File: config.mk
export PLATFORM = asap7
export DESIGN_NAME = wmc_cycle_timer
export DESIGN_NICKNAME = d
export VERILOG_FILES = /design/src/rtl/wmc_timer_pkg.sv /design/src/rtl/wmc_tick_gen.sv /design/src/rtl/wmc_cycle_timer.sv
export SDC_FILE = /design/constraint.sdc
export NUM_CORES = 1
export LEC_CHECK = 0
export CAP_MARGIN = 30
export CORE_ASPECT_RATIO = 1.75
export CORE_MARGIN = 1.2
export CORE_UTILIZATION = 45
export CORNER = TC
export CTS_CLUSTER_DIAMETER = 50
export CTS_CLUSTER_SIZE = 8
export DETAILED_ROUTE_END_ITERATION = 10
export DONT_BUFFER_PORTS = 1
export GPL_TIMING_DRIVEN = 0
export PLACE_DENSITY_LB_ADDON = 0.25
export SLEW_MARGIN = 10
export SYNTH_ARGS = -nofsm -noshare
export SYNTH_HDL_FRONTEND = slang
export SYNTH_HIERARCHICAL = 1
export SYNTH_MINIMUM_KEEP_SIZE = 0
export SYNTH_SLANG_ARGS = --single-unit
File: constraint.sdc
# times in ps, capacitances in fF
create_clock -name CLOCK -period 740 [get_ports CLOCK]
set_input_delay 222 -clock CLOCK [delete_from_list [all_inputs] [get_ports CLOCK]]
set_output_delay 222 -clock CLOCK [all_outputs]
set_load 2 [all_outputs]
File: src/rtl/wmc_timer_pkg.sv
// Shared definitions for the washing-machine cycle timer.
//   WMC_TICKS_PER_SEC    : default clock cycles per second
//   WMC_T20_DURATION_SEC : default timed interval in seconds
//   timer_state_t        : per-edge timer state (IDLE / COUNT)
package wmc_timer_pkg;

    localparam int WMC_TICKS_PER_SEC    = 50000000;
    localparam int WMC_T20_DURATION_SEC = 1200;

    typedef enum logic {
        IDLE  = 1'b0,
        COUNT = 1'b1
    } timer_state_t;

endpackage

File: src/rtl/wmc_tick_gen.sv
// One-second prescaler for the cycle timer.
// Ports:
//   CLOCK    : system clock, rising-edge active
//   RESET    : synchronous active-high reset
//   clear    : force the prescaler back to 0 on this edge (wins over enable)
//   enable   : advance the prescaler on this edge
//   SEC_TICK : high during the cycle whose edge wraps the prescaler, so the
//              parent can advance its seconds counter on that same edge
module wmc_tick_gen #(
    parameter int TICKS_PER_SEC = 50000000
) (
    input  logic CLOCK,
    input  logic RESET,
    input  logic clear,
    input  logic enable,
    output logic SEC_TICK
);

    localparam int PW = (TICKS_PER_SEC > 1) ? $clog2(TICKS_PER_SEC) : 1;
    localparam logic [PW-1:0] PRESC_LAST = PW'(TICKS_PER_SEC - 1);

    logic [PW-1:0] presc_q;
    logic [PW-1:0] presc_d;

    assign SEC_TICK = enable && !clear && (presc_q == PRESC_LAST);

    // Next prescaler value: clear, wrap at the terminal count, or advance.
    always_comb begin
        presc_d = presc_q;
        if (clear) begin
            presc_d = {PW{1'b0}};
        end else if (enable) begin
            if (presc_q == PRESC_LAST) begin
                presc_d = {PW{1'b0}};
            end else begin
                presc_d = presc_q + PW'(1);
            end
        end else begin
            presc_d = presc_q;
        end
    end

    // Prescaler register.
    always_ff @(posedge CLOCK) begin
        if (RESET) begin
            presc_q <= {PW{1'b0}};
        end else begin
            presc_q <= presc_d;
        end
    end

endmodule

File: src/rtl/wmc_cycle_timer.sv
// Washing-machine 20-minute cycle timer.
// Runs while T20START is high and emits a one-cycle T20DONE pulse after
// TICKS_PER_SEC*DURATION_SEC consecutive high edges, restarting at once if
// T20START stays high. Dropping T20START clears everything.
// Optional build macro: WMC_TIMER_PAUSE_EN adds a PAUSE input that freezes
// counting (RUNNING=0, REMAIN_SEC held) while T20START is high.
// Ports:
//   CLOCK      : system clock, rising-edge active
//   RESET      : synchronous active-high reset
//   PAUSE      : lid-open interlock (only with WMC_TIMER_PAUSE_EN)
//   T20START   : run request level
//   T20DONE    : one-cycle pulse at the end of each interval
//   RUNNING    : high while the timer is counting
//   REMAIN_SEC : seconds left in the current interval
module wmc_cycle_timer
    import wmc_timer_pkg::*;
#(
    parameter int TICKS_PER_SEC = WMC_TICKS_PER_SEC,
    parameter int DURATION_SEC  = WMC_T20_DURATION_SEC,
    localparam int SEC_W        = $clog2(DURATION_SEC + 1)
) (
    input  logic             CLOCK,
    input  logic             RESET,
`ifdef WMC_TIMER_PAUSE_EN
    input  logic             PAUSE,
`endif
    input  logic             T20START,
    output logic             T20DONE,
    output logic             RUNNING,
    output logic [SEC_W-1:0] REMAIN_SEC
);

    localparam logic [SEC_W-1:0] SEC_LAST = SEC_W'(DURATION_SEC - 1);
    localparam logic [SEC_W-1:0] SEC_FULL = SEC_W'(DURATION_SEC);

    timer_state_t     state_s;
    logic             pause_s;
    logic             advance_s;
    logic             sec_tick_s;
    logic [SEC_W-1:0] sec_cnt_q,  sec_cnt_d;
    logic [SEC_W-1:0] remain_q,   remain_d;
    logic             done_q,     done_d;
    logic             running_q,  running_d;

`ifdef WMC_TIMER_PAUSE_EN
    assign pause_s = PAUSE;
`else
    assign pause_s = 1'b0;
`endif

    // State is decided by the level sampled on each edge, not by history.
    assign state_s   = T20START ? COUNT : IDLE;
    assign advance_s = (state_s == COUNT) && !pause_s;

    wmc_tick_gen #(
        .TICKS_PER_SEC(TICKS_PER_SEC)
    ) u_tick_gen (
        .CLOCK   (CLOCK),
        .RESET   (RESET),
        .clear   (state_s == IDLE),
        .enable  (advance_s),
        .SEC_TICK(sec_tick_s)
    );

    // Seconds counter, terminal detect and next output values.
    always_comb begin
        sec_cnt_d = sec_cnt_q;
        remain_d  = remain_q;
        done_d    = 1'b0;
        running_d = 1'b0;
        case (state_s)
            IDLE: begin
                sec_cnt_d = {SEC_W{1'b0}};
                remain_d  = {SEC_W{1'b0}};
            end
            COUNT: begin
                if (pause_s) begin
                    // Frozen: counters and display hold, no terminal event.
                    sec_cnt_d = sec_cnt_q;
                    remain_d  = remain_q;
                end else begin
                    running_d = 1'b1;
                    if (sec_tick_s) begin
                        if (sec_cnt_q == SEC_LAST) begin
                            sec_cnt_d = {SEC_W{1'b0}};
                            done_d    = 1'b1;
                        end else begin
                            sec_cnt_d = sec_cnt_q + SEC_W'(1);
                        end
                    end else begin
                        sec_cnt_d = sec_cnt_q;
                    end
                    remain_d = SEC_FULL - sec_cnt_d;
                end
            end
            default: begin
                sec_cnt_d = {SEC_W{1'b0}};
                remain_d  = {SEC_W{1'b0}};
            end
        endcase
    end

    // State and registered outputs.
    always_ff @(posedge CLOCK) begin
        if (RESET) begin
            sec_cnt_q <= {SEC_W{1'b0}};
            remain_q  <= {SEC_W{1'b0}};
            done_q    <= 1'b0;
            running_q <= 1'b0;
        end else begin
            sec_cnt_q <= sec_cnt_d;
            remain_q  <= remain_d;
            done_q    <= done_d;
            running_q <= running_d;
        end
    end

    assign T20DONE    = done_q;
    assign RUNNING    = running_q;
    assign REMAIN_SEC = remain_q;

endmodule

File: asap7_excerpts/config.mk
# Excerpt of asap7/config.mk
# A value set with ?= is a default, which the design's own settings replace.
export DONT_USE_CELLS          = *x1p*_ASAP7* *xp*_ASAP7*
export DONT_USE_CELLS          += SDF* ICG*
export PLACE_DENSITY ?= 0.60
export MIN_ROUTING_LAYER       ?= M2
export MIN_CLK_ROUTING_LAYER   ?= M4
export MAX_ROUTING_LAYER       ?= M7
File: asap7_excerpts/tech.lef
# Excerpt of asap7/lef/asap7_tech_1x_201209.lef
LAYER M1
  TYPE ROUTING ;
  DIRECTION VERTICAL ;
  PITCH 0.036 ;
  WIDTH 0.018 ;
END M1
LAYER M2
  TYPE ROUTING ;
  DIRECTION HORIZONTAL ;
  WIDTH 0.018 ;
  PITCH 0.045 0.036 ;
END M2
LAYER M3
  TYPE ROUTING ;
  DIRECTION VERTICAL ;
  PITCH 0.036 ;
  WIDTH 0.018 ;
END M3
LAYER M4
  TYPE ROUTING ;
  DIRECTION HORIZONTAL ;
  PITCH 0.048 ;
  WIDTH 0.024 ;
END M4
LAYER M5
  TYPE ROUTING ;
  DIRECTION VERTICAL ;
  PITCH 0.048 ;
  WIDTH 0.024 ;
END M5
LAYER M6
  TYPE ROUTING ;
  DIRECTION HORIZONTAL ;
  PITCH 0.064 ;
  WIDTH 0.032 ;
END M6
LAYER M7
  TYPE ROUTING ;
  DIRECTION VERTICAL ;
  PITCH 0.064 ;
  WIDTH 0.032 ;
  TYPE ROUTING ;
  DIRECTION VERTICAL ;
END M7
# Excerpt of asap7/lef/asap7sc7p5t_28_R_1x_220121a.lef
SITE asap7sc7p5t
  CLASS CORE ;
  SIZE 0.054 BY 0.270 ;
END asap7sc7p5t
File: asap7_excerpts/setRC.tcl
# Excerpt of asap7/setRC.tcl
# Resistance in kohm and capacitance in fF, per um of wire. Final timing uses extracted values instead.
set_layer_rc -layer M2 -resistance 4.62311E-02 -capacitance 1.84542E-01
set_layer_rc -layer M3 -resistance 3.63251E-02 -capacitance 1.53955E-01
set_layer_rc -layer M4 -resistance 2.03083E-02 -capacitance 1.89434E-01
set_layer_rc -layer M5 -resistance 1.93005E-02 -capacitance 1.71593E-01
set_layer_rc -layer M6 -resistance 1.18619E-02 -capacitance 1.76146E-01
set_layer_rc -layer M7 -resistance 1.25311E-02 -capacitance 1.47030E-01
set_wire_rc -signal -resistance 3.23151E-02 -capacitance 1.73323E-01
set_wire_rc -clock -resistance 5.13971E-02 -capacitance 1.44549E-01
File: asap7_excerpts/cells.lib
/* An excerpt, not the whole library; the values are those that the flow read. It holds, for a
   selection of cell families, the type with the most total area after synthesis of run 1. Some
   cells of the worst setup path after synthesis of run 1 are included. Delay tables are given for
   some arcs of that path, cut to the rows and columns near its slews and loads. Where several
   tables fit an arc's edges, the slowest sets its delay; tables that set no delay on this path are
   left out. Further tables are examples, with their first few index points only. Units and nominal
   conditions, the same in each file, are given once. Other cells, attributes and tables are
   omitted. */
/* asap7/lib/NLDM/asap7sc7p5t_AO_RVT_TT_nldm_211120.lib.gz */
library (asap7sc7p5t_AO_RVT_TT_nldm_211120) {
  delay_model : table_lookup;
  capacitive_load_unit (1,ff);
  leakage_power_unit : "1pW";
  time_unit : "1ps";
  voltage_unit : "1V";
  nom_temperature : 25;
  nom_voltage : 0.7;
  operating_conditions (PVT_0P7V_25C) {
    process : 1;
    temperature : 25;
    voltage : 0.7;
  }
  lu_table_template (delay_template_7x7_x1) {
    variable_1 : input_net_transition;
    variable_2 : total_output_net_capacitance;
  }
  cell (AOI21x1_ASAP7_75t_R) {
    area : 0.11664;
    pin (Y) {
      direction : output;
      function : "(!A1 * !B) + (!A2 * !B)";
      timing () {
        related_pin : "A1";
        timing_sense : negative_unate;
        timing_type : combinational;
        cell_rise (delay_template_7x7_x1) {
          index_1 ("10, 20");
          index_2 ("0.36, 0.72");
          values ( \
            "9.4793, 11.0027", \
            "11.3523, 13.1862" \
          );
        }
      }
    }
    pin (A1) {
      direction : input;
      capacitance : 1.11252;
    }
    pin (A2) {
      direction : input;
      capacitance : 0.963289;
    }
    pin (B) {
      direction : input;
      capacitance : 1.13437;
    }
  }
}
/* asap7/lib/NLDM/asap7sc7p5t_INVBUF_RVT_TT_nldm_220122.lib.gz */
library (asap7sc7p5t_INVBUF_RVT_TT_nldm_211120) {
  lu_table_template (delay_template_7x7_x1) {
    variable_1 : input_net_transition;
    variable_2 : total_output_net_capacitance;
  }
  cell (BUFx6f_ASAP7_75t_R) {
    area : 0.1458;
    pin (Y) {
      direction : output;
      function : "A";
      timing () {
        related_pin : "A";
        timing_sense : positive_unate;
        timing_type : combinational;
        cell_fall (delay_template_7x7_x1) {
          index_1 ("10, 20");
          index_2 ("2.88, 5.76");
          values ( \
            "17.6858, 19.9362", \
            "21.2604, 23.4789" \
          );
        }
      }
    }
    pin (A) {
      direction : input;
      capacitance : 1.20287;
    }
  }
  cell (INVx1_ASAP7_75t_R) {
    area : 0.04374;
    pin (Y) {
      direction : output;
      function : "!A";
      timing () {
        related_pin : "A";
        timing_sense : negative_unate;
        timing_type : combinational;
        cell_fall (delay_template_7x7_x1) {
          index_1 ("20, 40");
          index_2 ("1.44, 2.88, 5.76");
          values ( \
            "13.3743, 18.4017, 27.697", \
            "17.8226, 24.5832, 35.049" \
          );
        }
      }
    }
    pin (A) {
      direction : input;
      capacitance : 0.619928;
    }
  }
}
/* asap7/lib/NLDM/asap7sc7p5t_OA_RVT_TT_nldm_211120.lib.gz */
library (asap7sc7p5t_OA_RVT_TT_nldm_211120) {
  lu_table_template (delay_template_7x7_x1) {
    variable_1 : input_net_transition;
    variable_2 : total_output_net_capacitance;
  }
  cell (OA211x2_ASAP7_75t_R) {
    area : 0.11664;
    pin (Y) {
      direction : output;
      function : "(A1 * B * C) + (A2 * B * C)";
      timing () {
        related_pin : "B";
        timing_sense : positive_unate;
        timing_type : combinational;
        when : "(A1 * A2 * C)";
        cell_fall (delay_template_7x7_x1) {
          index_1 ("10, 20, 40");
          index_2 ("1.44, 2.88");
          values ( \
            "36.8354, 40.8781", \
            "40.1358, 44.159", \
            "47.7278, 51.6978" \
          );
        }
      }
    }
    pin (A1) {
      direction : input;
      capacitance : 0.488092;
    }
    pin (A2) {
      direction : input;
      capacitance : 0.516908;
    }
    pin (B) {
      direction : input;
      capacitance : 0.393812;
    }
    pin (C) {
      direction : input;
      capacitance : 0.404454;
    }
  }
}
/* asap7/lib/NLDM/asap7sc7p5t_SEQ_RVT_TT_nldm_220123.lib */
library (asap7sc7p5t_SEQ_RVT_TT_nldm_220123) {
  power_lut_template (passive_power_template_7x1) {
    variable_1 : input_transition_time;
  }
  cell (DFFHQNx1_ASAP7_75t_R) {
    area : 0.2916;
    leakage_power () {
      value : 229.737;
    }
    pin (QN) {
      direction : output;
      function : "IQN";
    }
    pin (CLK) {
      direction : input;
      capacitance : 0.474736;
      internal_power () {
        when : "(!D * !QN)";
        fall_power (passive_power_template_7x1) {
          index_1 ("5, 10, 20");
          values ( \
            "0.573837, 0.570405, 0.564506" \
          );
        }
      }
    }
    pin (D) {
      direction : input;
      capacitance : 0.558822;
    }
    ff (IQN,IQNN) {
      clocked_on : "CLK";
      next_state : "!D";
    }
  }
}
/* asap7/lib/NLDM/asap7sc7p5t_SIMPLE_RVT_TT_nldm_211120.lib.gz */
library (asap7sc7p5t_SIMPLE_RVT_TT_nldm_211120) {
  lu_table_template (delay_template_7x7_x1) {
    variable_1 : input_net_transition;
    variable_2 : total_output_net_capacitance;
  }
  cell (AND3x1_ASAP7_75t_R) {
    area : 0.08748;
    leakage_power () {
      value : 100.76;
    }
    pin (Y) {
      direction : output;
      function : "(A * B * C)";
    }
    pin (A) {
      direction : input;
      capacitance : 0.589755;
    }
    pin (B) {
      direction : input;
      capacitance : 0.553015;
    }
    pin (C) {
      direction : input;
      capacitance : 0.55229;
    }
  }
  cell (AND4x1_ASAP7_75t_R) {
    area : 0.10206;
    pin (Y) {
      direction : output;
      function : "(A * B * C * D)";
      timing () {
        related_pin : "A";
        timing_sense : positive_unate;
        timing_type : combinational;
        cell_rise (delay_template_7x7_x1) {
          index_1 ("5, 10");
          index_2 ("0.72, 1.44");
          values ( \
            "26.4162, 30.5538", \
            "27.5484, 31.7214" \
          );
        }
      }
    }
    pin (A) {
      direction : input;
      capacitance : 0.59462;
    }
    pin (B) {
      direction : input;
      capacitance : 0.552521;
    }
    pin (C) {
      direction : input;
      capacitance : 0.549304;
    }
    pin (D) {
      direction : input;
      capacitance : 0.567779;
    }
  }
  cell (AND5x1_ASAP7_75t_R) {
    area : 0.11664;
    pin (Y) {
      direction : output;
      function : "(A * B * C * D * E)";
      timing () {
        related_pin : "C";
        timing_sense : positive_unate;
        timing_type : combinational;
        cell_rise (delay_template_7x7_x1) {
          index_1 ("10, 20");
          index_2 ("5.76, 11.52");
          values ( \
            "60.15, 83.6899", \
            "62.0912, 85.6268" \
          );
        }
      }
    }
    pin (A) {
      direction : input;
      capacitance : 0.515454;
    }
    pin (B) {
      direction : input;
      capacitance : 0.467662;
    }
    pin (C) {
      direction : input;
      capacitance : 0.466734;
    }
    pin (D) {
      direction : input;
      capacitance : 0.468173;
    }
    pin (E) {
      direction : input;
      capacitance : 0.505024;
    }
  }
  cell (NAND2x1_ASAP7_75t_R) {
    area : 0.08748;
    leakage_power () {
      value : 91.2355;
    }
    pin (Y) {
      direction : output;
      function : "(!A) + (!B)";
    }
    pin (A) {
      direction : input;
      capacitance : 0.990183;
    }
    pin (B) {
      direction : input;
      capacitance : 0.990331;
    }
  }
  cell (OR3x1_ASAP7_75t_R) {
    area : 0.08748;
    leakage_power () {
      value : 98.7865;
    }
    pin (Y) {
      direction : output;
      function : "(A) + (B) + (C)";
      timing () {
        related_pin : "A";
        timing_sense : positive_unate;
        timing_type : combinational;
        cell_fall (delay_template_7x7_x1) {
          index_1 ("10, 20");
          index_2 ("0.72, 1.44");
          values ( \
            "26.7856, 30.3813", \
            "29.6559, 33.2429" \
          );
        }
      }
    }
    pin (A) {
      direction : input;
      capacitance : 0.591509;
    }
    pin (B) {
      direction : input;
      capacitance : 0.553062;
    }
    pin (C) {
      direction : input;
      capacitance : 0.553348;
    }
  }
  cell (XOR2x2_ASAP7_75t_R) {
    area : 0.16038;
    leakage_power () {
      value : 239.295;
    }
    pin (Y) {
      direction : output;
      function : "(A * !B) + (!A * B)";
    }
    pin (A) {
      direction : input;
      capacitance : 0.920837;
    }
    pin (B) {
      direction : input;
      capacitance : 0.972031;
    }
  }
}
-- Word level (Yosys, flattened, before mapping)
Cells that the tools add are included.
- $add $sub $neg: 3
- equal/unequal tests: 2
- multiplexer cells: 8
- bitwise logic cells: 2
- reduce and logical (&&, ||, !) cells: 3
- operator list (operator ; number):
    11-bit one-hot mux with 2 select lines ; 2
    11-bit 2-to-1 mux ; 3
    26-bit by 1-bit adder with 26-bit output (second input constant) ; 1
    26-bit == test (second input constant) ; 1
    11-bit by 1-bit adder with 11-bit output (second input constant) ; 1
    11-bit == test (second input constant) ; 1
    11-bit subtractor (first input constant) ; 1
    3-bit OR reduction ; 2
    1-bit 2-to-1 mux ; 3
    1-bit NOT ; 2
    1-bit logical AND ; 1
- bits in registers: 50
- input bits: 3
- output and inout bits: 13

-- Depth between registers and ports, before layout
Gate-level depths: netlist of run 1.
- depth in word-level cells: 6
- depth in mapped cells: 11
- gate-level depth less buffers: 10

-- Hierarchy
Netlist of run 1, hierarchy kept.
- modules (own cells, without submodules) (module ; instances ; cells each ; area each (µm²) ; sequential area each (µm²)):
    wmc_tick_gen ; 1 ; 135 ; 18.181 ; 7.582
    wmc_cycle_timer ; 1 ; 137 ; 16.957 ; 6.707

-- Worst setup path before layout of run 1
No wires, ideal clock.
- path kind: input -> register
- start point: input T20START
- end point: register remain_q[10], in the netlist REMAIN_SEC[10]
- setup time: 21.4 ps
- arrival time: 511.7 ps
- data required time: 718.6 ps
- slack: 206.9 ps
- cell stages on the path: 10
- path through: AND4x1 > AND5x1 > AND2x2 > INVx1 > OR4x1 > BUFx6f > OA211x2 > AND2x4 > OR3x1 > AOI21x1
- longest elaborated chain between the ends: 6
- elaborated cells on any way between the ends: 7
- those cells by class: add/sub (1); mux (4); bitwise (1); reduce/logical (1)
- ends and longest elaborated chain (what ; line ; RTL):
    from (decl) ; wmc_cycle_timer.sv:27 ; input logic T20START,
    1-bit 2-to-1 mux ; wmc_cycle_timer.sv:52 ; assign state_s = T20START ? COUNT : IDLE;
    1-bit logical AND ; wmc_tick_gen.sv:25 ; assign SEC_TICK = enable && !clear && (presc_q == PRESC_LAST);
    via sec_tick_s ; wmc_cycle_timer.sv:39 ; logic sec_tick_s;
    11-bit 2-to-1 mux ; wmc_cycle_timer.sv:83 ; if (sec_tick_s) begin
    11-bit 2-to-1 mux ; wmc_cycle_timer.sv:71 ; case (state_s)
    11-bit subtractor ; wmc_cycle_timer.sv:93 ; remain_d = SEC_FULL - sec_cnt_d;
    11-bit one-hot mux with 2 select lines ; wmc_cycle_timer.sv:71 ;
    to (signal assigned) ; wmc_cycle_timer.sv:107 ; remain_q <= {SEC_W{1'b0}};
    to (signal assigned) ; wmc_cycle_timer.sv:112 ; remain_q <= remain_d;
    to (decl) ; wmc_cycle_timer.sv:41 ; logic [SEC_W-1:0] remain_q, remain_d;
The timed path passes the listed nets, and every way through them passes these cells. The select of a mux whose other input is x is not followed.
A chain may end at the register's enable or synchronous reset.

-- Worst setup path after layout of run 1
Ends and elaborated chain as after synthesis.

-- The excerpt's cells in the synthesized netlist of run 1
- cells by type (library cell ; number ; area (µm²)):
    DFFHQNx1 ; 49 ; 14.288
    AND3x1 ; 25 ; 2.187
    OR3x1 ; 19 ; 1.662
    NAND2x1 ; 18 ; 1.575
    XOR2x2 ; 9 ; 1.443
    INVx1 ; 32 ; 1.400
    OA211x2 ; 5 ; 0.583
    BUFx6f ; 3 ; 0.437
    AND4x1 ; 4 ; 0.408
    AND5x1 ; 2 ; 0.233
    AOI21x1 ; 2 ; 0.233
    other types (16) ; 104 ; 10.687
    total ; 272 ; 35.138

-- Cell delays on the worst setup path before layout of run 1
No wires, ideal clock.
- path kind: input -> register
- arrival at the input port: 222.0 ps
- arcs (library cell ; timing arc ; edges ; input transition (ps) ; load (fF) ; arc delay (ps)):
    AND4x1 ; A->Y ; rise->rise ; 0.0 ; 0.47 ; 23.8
    AND5x1 ; C->Y ; rise->rise ; 12.5 ; 1.49 ; 43.2
    AND2x2 ; B->Y ; rise->rise ; 23.2 ; 3.78 ; 30.5
    INVx1 ; A->Y ; rise->fall ; 21.9 ; 4.70 ; 24.9
    OR4x1 ; B->Y ; fall->fall ; 34.7 ; 1.20 ; 43.7
    BUFx6f ; A->Y ; fall->fall ; 17.7 ; 5.43 ; 22.4
    OA211x2 ; B->Y ; fall->fall ; 11.0 ; 1.55 ; 37.5
    AND2x4 ; A->Y ; fall->fall ; 16.0 ; 3.20 ; 23.6
    OR3x1 ; A->Y ; fall->fall ; 10.3 ; 1.11 ; 28.8
    AOI21x1 ; A1->Y ; fall->rise ; 14.6 ; 0.56 ; 11.3
- arrival time: 511.7 ps
- data required time: 718.6 ps
- slack: 206.9 ps

==> key figures, run 1 <==
Timing
  – Fin Setup TNS: 0 ps
  – Endpoints failing setup: 0
  – Rel. slew slack: 78.9%
  – Slew Viols, Final: 0
  – Fmax: 2050 MHz
  – Final hold violations: 0
  – Clk_skew: 4.09 ps
  – RSZ-0062 raised after global routing: no
  – Crit path time final: 487 ps
  – Final Cycle Share: 65.8%
  – Hold Worst Slack: 69.6 ps
  – Worst slew pin tran: 67.6 ps

Worst setup path
  – Critical path capture point type: flip-flop
  – Crit start category: input pin
  – Crit path largest cell delay: 47 ps
  – Crit path arrival time: 532 ps
  – Crit path kind: in2reg
  – Crit Path Max Fanout: 8
  – Critical-path cell list: AND4x1 > AND5x1 > AND2x2 > INVx1 > OR4x1 > BUFx6f > OA211x2 > AND2x4 > OR3x1 > AOI21x1
  – CP Data Required Time: 784 ps
  – Crit-path slowest cell: OR4x1

GRT
  – Grt total ovfl: 0
  – Number of global-route vias before repair: 2136
  – Global router's overall resource usage: 5.54%
  – First-pass GRT wire length: 891 µm
  – Pin count of the biggest net entering global routing: 15

Place
  – DP Wirelength: 417 µm
  – DP Area: 37.6 µm²
  – Final weighted congestion in routability-driven placement: 0.486
  – IO Port Bufs: 0

Power and ir drop
  – Worst ir drop on vdd: 1010 µV
  – LEAKAGE: 0.0369 µW
  – Power density cells: 3400 mW/mm²

Floorplan
  – Starting Density: 47.0%
  – Die area: 128 µm²
  – Rows: 42
  – Core area: 74.7 µm²
  – Total I/O pin count: 16
  – Die X: 9.08 µm
  – Chip Height: 14.1 µm

Routing
  – DR vias/cell: 5.91
  – WL M3: 315 µm
  – DR pass1 iterations: 3
  – Drt wl/cell: 1.48 µm
  – M4 WL: 35 µm
  – Final ANT Viol Nets: 0
  – WL M2: 171 µm
  – Drc violations: 0
  – Vias: 2151
  – Post-Route WL: 538 µm
  – Drt initial violations: 40
  – Top sig layer: M5

Final layout
  – Area Growth Syn to Fin: 9.79%
  – Antenna Cells: 0
  – Layout cell share with drive strength beyond 1: 29.3%
  – Post-layout instance area: 38.6 µm²
  – Final nets: 282
  – Fillers: 428

Synth
  – Register area share after synthesis: 40.7%
  – Mapped Area: 35.1 µm²
  – Synthesized Nets: 275
  – Number of distinct library cells after synthesis: 27
  – Synthesized area per cell: 0.129 µm²
  – Synth Register Bits: 49
  – Mapped Cells: 272
  – Yosys warns: 33

Run
  – Max-cap violations: 0

CTS
  – CTS tree: built
  – Cts bufs inserted: 5
  – Post-CTS sizing: 0
  – CTS sink count: 49
  – Root Buffer Master: BUFx4
  – Clk Latency, worst-skew pair: 58 ps
  – H-tree depth: 2
  – Worst-path clk slew: 25 ps
  – Setup bufs post-CTS: 0
  – Post-CTS Hold Buffers: 0
  – CTS max path bufs: 2

Run status
  – Status: complete, no violations

Min path
  – Hold WC Path Type: reg2reg
## through the flow
step	cells	utilization [%]	total power, µW	setup WS, ps
6_report	364	51.6	131	253
2_1_floorplan	272	-	84.6	207
3_5_place_dp	356	50.3	85.2	187
3_3_place_gp	356	50.3	85.2	186
4_1_cts	364	51.6	133	254
5_1_grt	364	51.6	135	247
## Yosys cell counts
master	instances	area [µm²]
AND4x1	4	0.408
OR4x1	14	1.43
AND3x2	2	0.204
XNOR2x1	2	0.350
BUFx6f	3	0.437
OR2x4	1	0.117
DFFHQNx1	49	14.3
XNOR2x2	6	0.962
BUFx3	1	0.0875
AND3x1	25	2.19
AOI21x1	2	0.233
OR3x1	19	1.66
INVx1	32	1.40
OA211x2	5	0.583
AO31x2	1	0.233
XOR2x2	9	1.44
NOR2x1	10	0.875
BUFx2	7	0.510
AND5x1	2	0.233
OR5x1	6	0.700
AND2x2	19	1.66
NAND2x1	18	1.57
AO21x1	6	0.525
AND2x4	3	0.437
OA21x2	4	0.408
OR2x2	13	1.14
OAI21x1	9	1.05
## critical path: cells and delay by family
kind / cells / cell delay [ps]
simple gates: 6 / 203
buf+inv: 2 / 53
compound gates: 2 / 50
## path summary, 6_finish.rpt
kind	start	to	slack [ps]	cells past startpoint
worst min register to register	u_tick_gen/presc_q[4]	u_tick_gen/presc_q[4]	70	2
worst max register to register	u_tick_gen/presc_q[0]	REMAIN_SEC[10]	309	11
worst min-delay path	u_tick_gen/presc_q[4]	u_tick_gen/presc_q[4]	70	2
worst max-delay path	T20START	REMAIN_SEC[10]	253	10
## kinds of logic after synthesis
group,share of synthesized area (%)
simple gates,35.9
flops,40.7
buf+inv,6.93
compound gates,8.63
xor+xnor,7.84
## flip-flops by register name (all words and copies together), names as in the netlist
signal and cells:
sec_cnt_q 10, u_tick_gen/presc_q 26, T20DONE 1, REMAIN_SEC 11, RUNNING 1
## report_power, final
| part | switching, µW | internal (µW) |
|---|---|---|
| Sequential | 0.274 | 78.2 |
| Combinational | 2.33 | 0.875 |
| Clock | 24.7 | 24.9 |
| Total | 27.3 | 104 |
## cells in the final DEF (no fill, tap or decap), types with 3 or more instances in the layout
cell,n
XOR2x2,9
NOR2x1,10
XNOR2x2,6
OA211x2,5
NAND2x1,18
DFFHQNx1,49
BUFx4,5
OR5x1,6
BUFx6f,3
OAI21x1,9
BUFx2,8
AO21x1,6
OR2x2,13
INVx1,32
AND4x1,4
OR4x1,14
AND2x2,19
OA21x2,4
AND2x4,3
AND3x1,25
OR3x1,19
## layer usage
| layer | up-vias | GRT usage [%] |
|---|---|---|
| M4 | 12 | 2.02 |
| M1 | 922 | - |
| M6 | 0 | 0 |
| M3 | 71 | 13.5 |
| M2 | 1146 | 8.83 |
| M7 | - | 0 |
| M5 | 0 | 2.13 |
## final cells by class
class / instances / area (µm²) / area share [%]
buffer: 11 / 1.04 / 2.68
clock buffer: 8 / 0.991 / 2.57
inverter: 32 / 1.40 / 3.63
multi-input combinational: 180 / 18.4 / 47.7
sequential: 49 / 14.3 / 37.0
tap: 84 / 2.45 / 6.35
Power figures use the tool's default switching activity.
==> inputs of run 2 (changes only) <==
clock period = 426 ps   (was 740 ps; I/O delays follow)
==> run 2 against run 1 <==
  * Clock-buffer cell count down 1
  * Sequential power up 73%
  * Utilization down 0.20 points
  * Non-clock buffer count unchanged
  * Flip-flop and latch count unchanged
  * Largest cell class unchanged
==> key figures, run 2 (same netlist as run 1, synthesis figures left out) <==
Run status
  – Status: complete, no violations

Routing
  – Final ANT Viol Nets: 0 (unchanged)
  – Drt initial violations: 17 (-57%)
  – Drt wl/cell: 1.48 µm (+0.37%)
  – DR vias/cell: 5.98 (+1.2%)
  – Drc violations: 0 (unchanged)
  – Vias: 2176 (+1.2%)
  – Post-Route WL: 540 µm (+0.37%)
  – DR pass1 iterations: 2 (-1)

Worst setup path
  – R2R depth: 11 (unchanged)
  – Worst path depth: 11 (+1)
  – Worst setup path end: REMAIN_SEC[8]
  – Crit-path slowest cell: DFFHQNx1
  – Worst path top cell family by delay: simple AND/OR/NAND/NOR gates
  – CP Data Required Time: 474 ps (-311 ps)
  – Crit path arrival time: 460 ps (-71 ps)
  – Crit path launch: u_tick_gen/presc_q[0]
  – R2r startpoint: u_tick_gen/presc_q[0]
  – Reg-to-reg slack, setup: 13 ps (-296 ps)
  – Crit path largest cell delay: 71 ps (+24 ps)
  – Crit path buf inv count: 2 (unchanged)
  – Crit start category: flip-flop
  – Worst R2R End: REMAIN_SEC[8]
  – Critical-path cell list: OR4x1 > NOR2x1 > AND5x1 > AND2x4 > INVx2 > OR4x1 > BUFx6f > OR3x1 > NAND2x1 > XNOR2x1 > AND2x2
  – CP dominant cell by count: OR4x1
  – Critical path capture point type: flip-flop
  – Crit Path Max Fanout: 8 (unchanged)
  – Crit path kind: reg2reg

Final layout
  – Final nets: 282 (unchanged)
  – Layout cell share with drive strength beyond 1: 29.6% (+0.36 points)
  – Area Growth Syn to Fin: 9.38%
  – Multi-input gate area: 18.5 µm² (+0.32%)
  – Most common cell after layout, fill and taps aside: DFFHQNx1
  – Commonest cells after routing, fill and taps aside: 49 x DFFHQNx1, 31 x INVx1, 25 x AND3x1
  – Post-layout util: 51.4% (-0.20 points)
  – Register area: 14.3 µm² (unchanged)
  – Fillers: 400 (-6.5%)
  – Antenna Cells: 0 (unchanged)
  – Top reg by flops: u_tick_gen/presc_q
  – Largest register FFs: 26 (unchanged)

Timing
  – Crit path time final: 413 ps
  – RSZ-0062 raised after global routing: no
  – Slew Viols, Final: 0 (unchanged)
  – Fmax: 2420 MHz
  – Fin Setup TNS: 0 ps (unchanged)
  – Endpoints failing setup: 0 (unchanged)
  – Final hold violations: 0 (unchanged)
  – Clk_skew: 3.87 ps (-0.223 ps)
  – Rel. slew slack: 78.0% (-0.86 points)
  – Worst slew pin tran: 70.3 ps (+2.75 ps)
  – Final Cycle Share: 96.9%

Floorplan
  – Core area: 74.7 µm² (unchanged)
  – Die X: 9.08 µm (unchanged)
  – Total I/O pin count: 16 (unchanged)
  – Starting Density: 47.0% (unchanged)
  – Rows: 42 (unchanged)
  – Die area: 128 µm² (unchanged)
  – Chip Height: 14.1 µm (unchanged)

GRT
  – Grt total ovfl: 0 (unchanged)
  – First-pass GRT wire length: 901 µm (+1.1%)
  – Global router's overall resource usage: 5.55% (+0.0063 points)
  – Number of global-route vias before repair: 2100 (-1.7%)
  – Pin count of the biggest net entering global routing: 15 (unchanged)

Power and ir drop
  – Worst ir drop on vdd: 1880 µV (+86%)
  – Cell internal pwr: 166 µW (+60%)
  – Switching share of total power: 22.3% (+1.5 points)
  – Clock power share: 33.7% (-4.1 points)
  – Power density cells: 5560 mW/mm² (+64%)
  – Sw power: 47.6 µW (+74%)
  – Total power draw: 214 µW (+63%)
  – LEAKAGE: 0.0367 µW (-0.56%)
  – Register share of total power: 63.7% (+3.9 points)
  – Comb pwr share: 2.6% (about the same)

Place
  – IO Port Bufs: 0 (unchanged)
  – DP Wirelength: 411 µm (-1.5%)
  – Final weighted congestion in routability-driven placement: 0.524 (+7.8%)

CTS
  – Root Buffer Master: BUFx4
  – Post-CTS sizing: 0 (unchanged)
  – Post-CTS Hold Buffers: 0 (unchanged)
  – Clk Latency, worst-skew pair: 59 ps (about the same)
  – Worst-path clk slew: 27 ps (about the same)
  – CTS max path bufs: 2 (unchanged)
  – Cts bufs inserted: 5 (unchanged)
  – CTS sink count: 49 (unchanged)
  – H-tree depth: 2 (unchanged)
  – CTS tree: built
  – Setup bufs post-CTS: 0 (unchanged)

Run
  – Max-cap violations: 0 (unchanged)

Min path
  – Hold WC Path Type: reg2reg
-- run 2: changes by cell type in the layout (fill, tap and decap cells not counted) --
cell,change
INVx3,+1
AND2x2,-1
INVx2,+1
INVx1,-1
BUFx4f,+1
AND2x4,+1
BUFx10,-2
-- run 2: area by class of cell --
type                            count  share of cell area (%)
Buffer                             11                    2.69
Tap cell                           84                    6.37
Multi-Input combinational cell    180                    48.1
Clock buffer                        7                    1.82
Clock inverter                      1                   0.190
Sequential cell                    49                    37.2
Inverter                           32                    3.68
-- run 2: routing by layer --
layer | global-route usage (%) | up-vias | part of all wire, % | wire (µm)
M2 | 9.82 | 1197 | 35 | 188
M4 | 2.06 | 11 | 5.0 | 27
M7 | 0 | - | 0 | 0
M1 | - | 922 | - | -
M5 | 1.86 | 0 | 2.4 | 13
M3 | 12.9 | 46 | 57 | 310
M6 | 0 | 0 | 0 | 0
-- run 2: how the worst min path moves through the flow --
stage | start | end | cells after the start
floorplan | u_tick_gen/presc_q[4] | u_tick_gen/presc_q[4] | 2
global placement | u_tick_gen/presc_q[16] | u_tick_gen/presc_q[16] | 2
detailed placement | u_tick_gen/presc_q[16] | u_tick_gen/presc_q[16] | 2
CTS | u_tick_gen/presc_q[15] | u_tick_gen/presc_q[16] | 2
global route | u_tick_gen/presc_q[16] | u_tick_gen/presc_q[16] | 2
finish | u_tick_gen/presc_q[15] | u_tick_gen/presc_q[16] | 2
-- run 2: worst min-delay path: stages (launching register included) --
cell,delay [ps]
DFFHQNx1,60
OAI21x1,11
AND3x1,17
-- run 2: power by group through the flow --
| stage | combinational [µW] | clock (µW) | sequential [µW] |
|---|---|---|---|
| global route | 6.05 | 77.0 | 136 |
| finish | 5.64 | 72.0 | 136 |
| detailed placement | 5.77 | 0 | 142 |
| global placement | 5.74 | 0 | 142 |
| floorplan | 4.89 | 0 | 142 |
| CTS | 5.79 | 73.8 | 136 |
-- run 2: stage by stage --
step                cells  hold WS [ps]  area [µm²]  setup slack (ps)
CTS                   364          68.6        38.4              13.3
finish                364          68.2        38.4              13.1
floorplan             272          66.1        35.2              2.88
global placement      356          68.8        37.7             -12.8
detailed placement    356          69.2        37.7             -13.3
global route          364          70.2        38.4             0.960
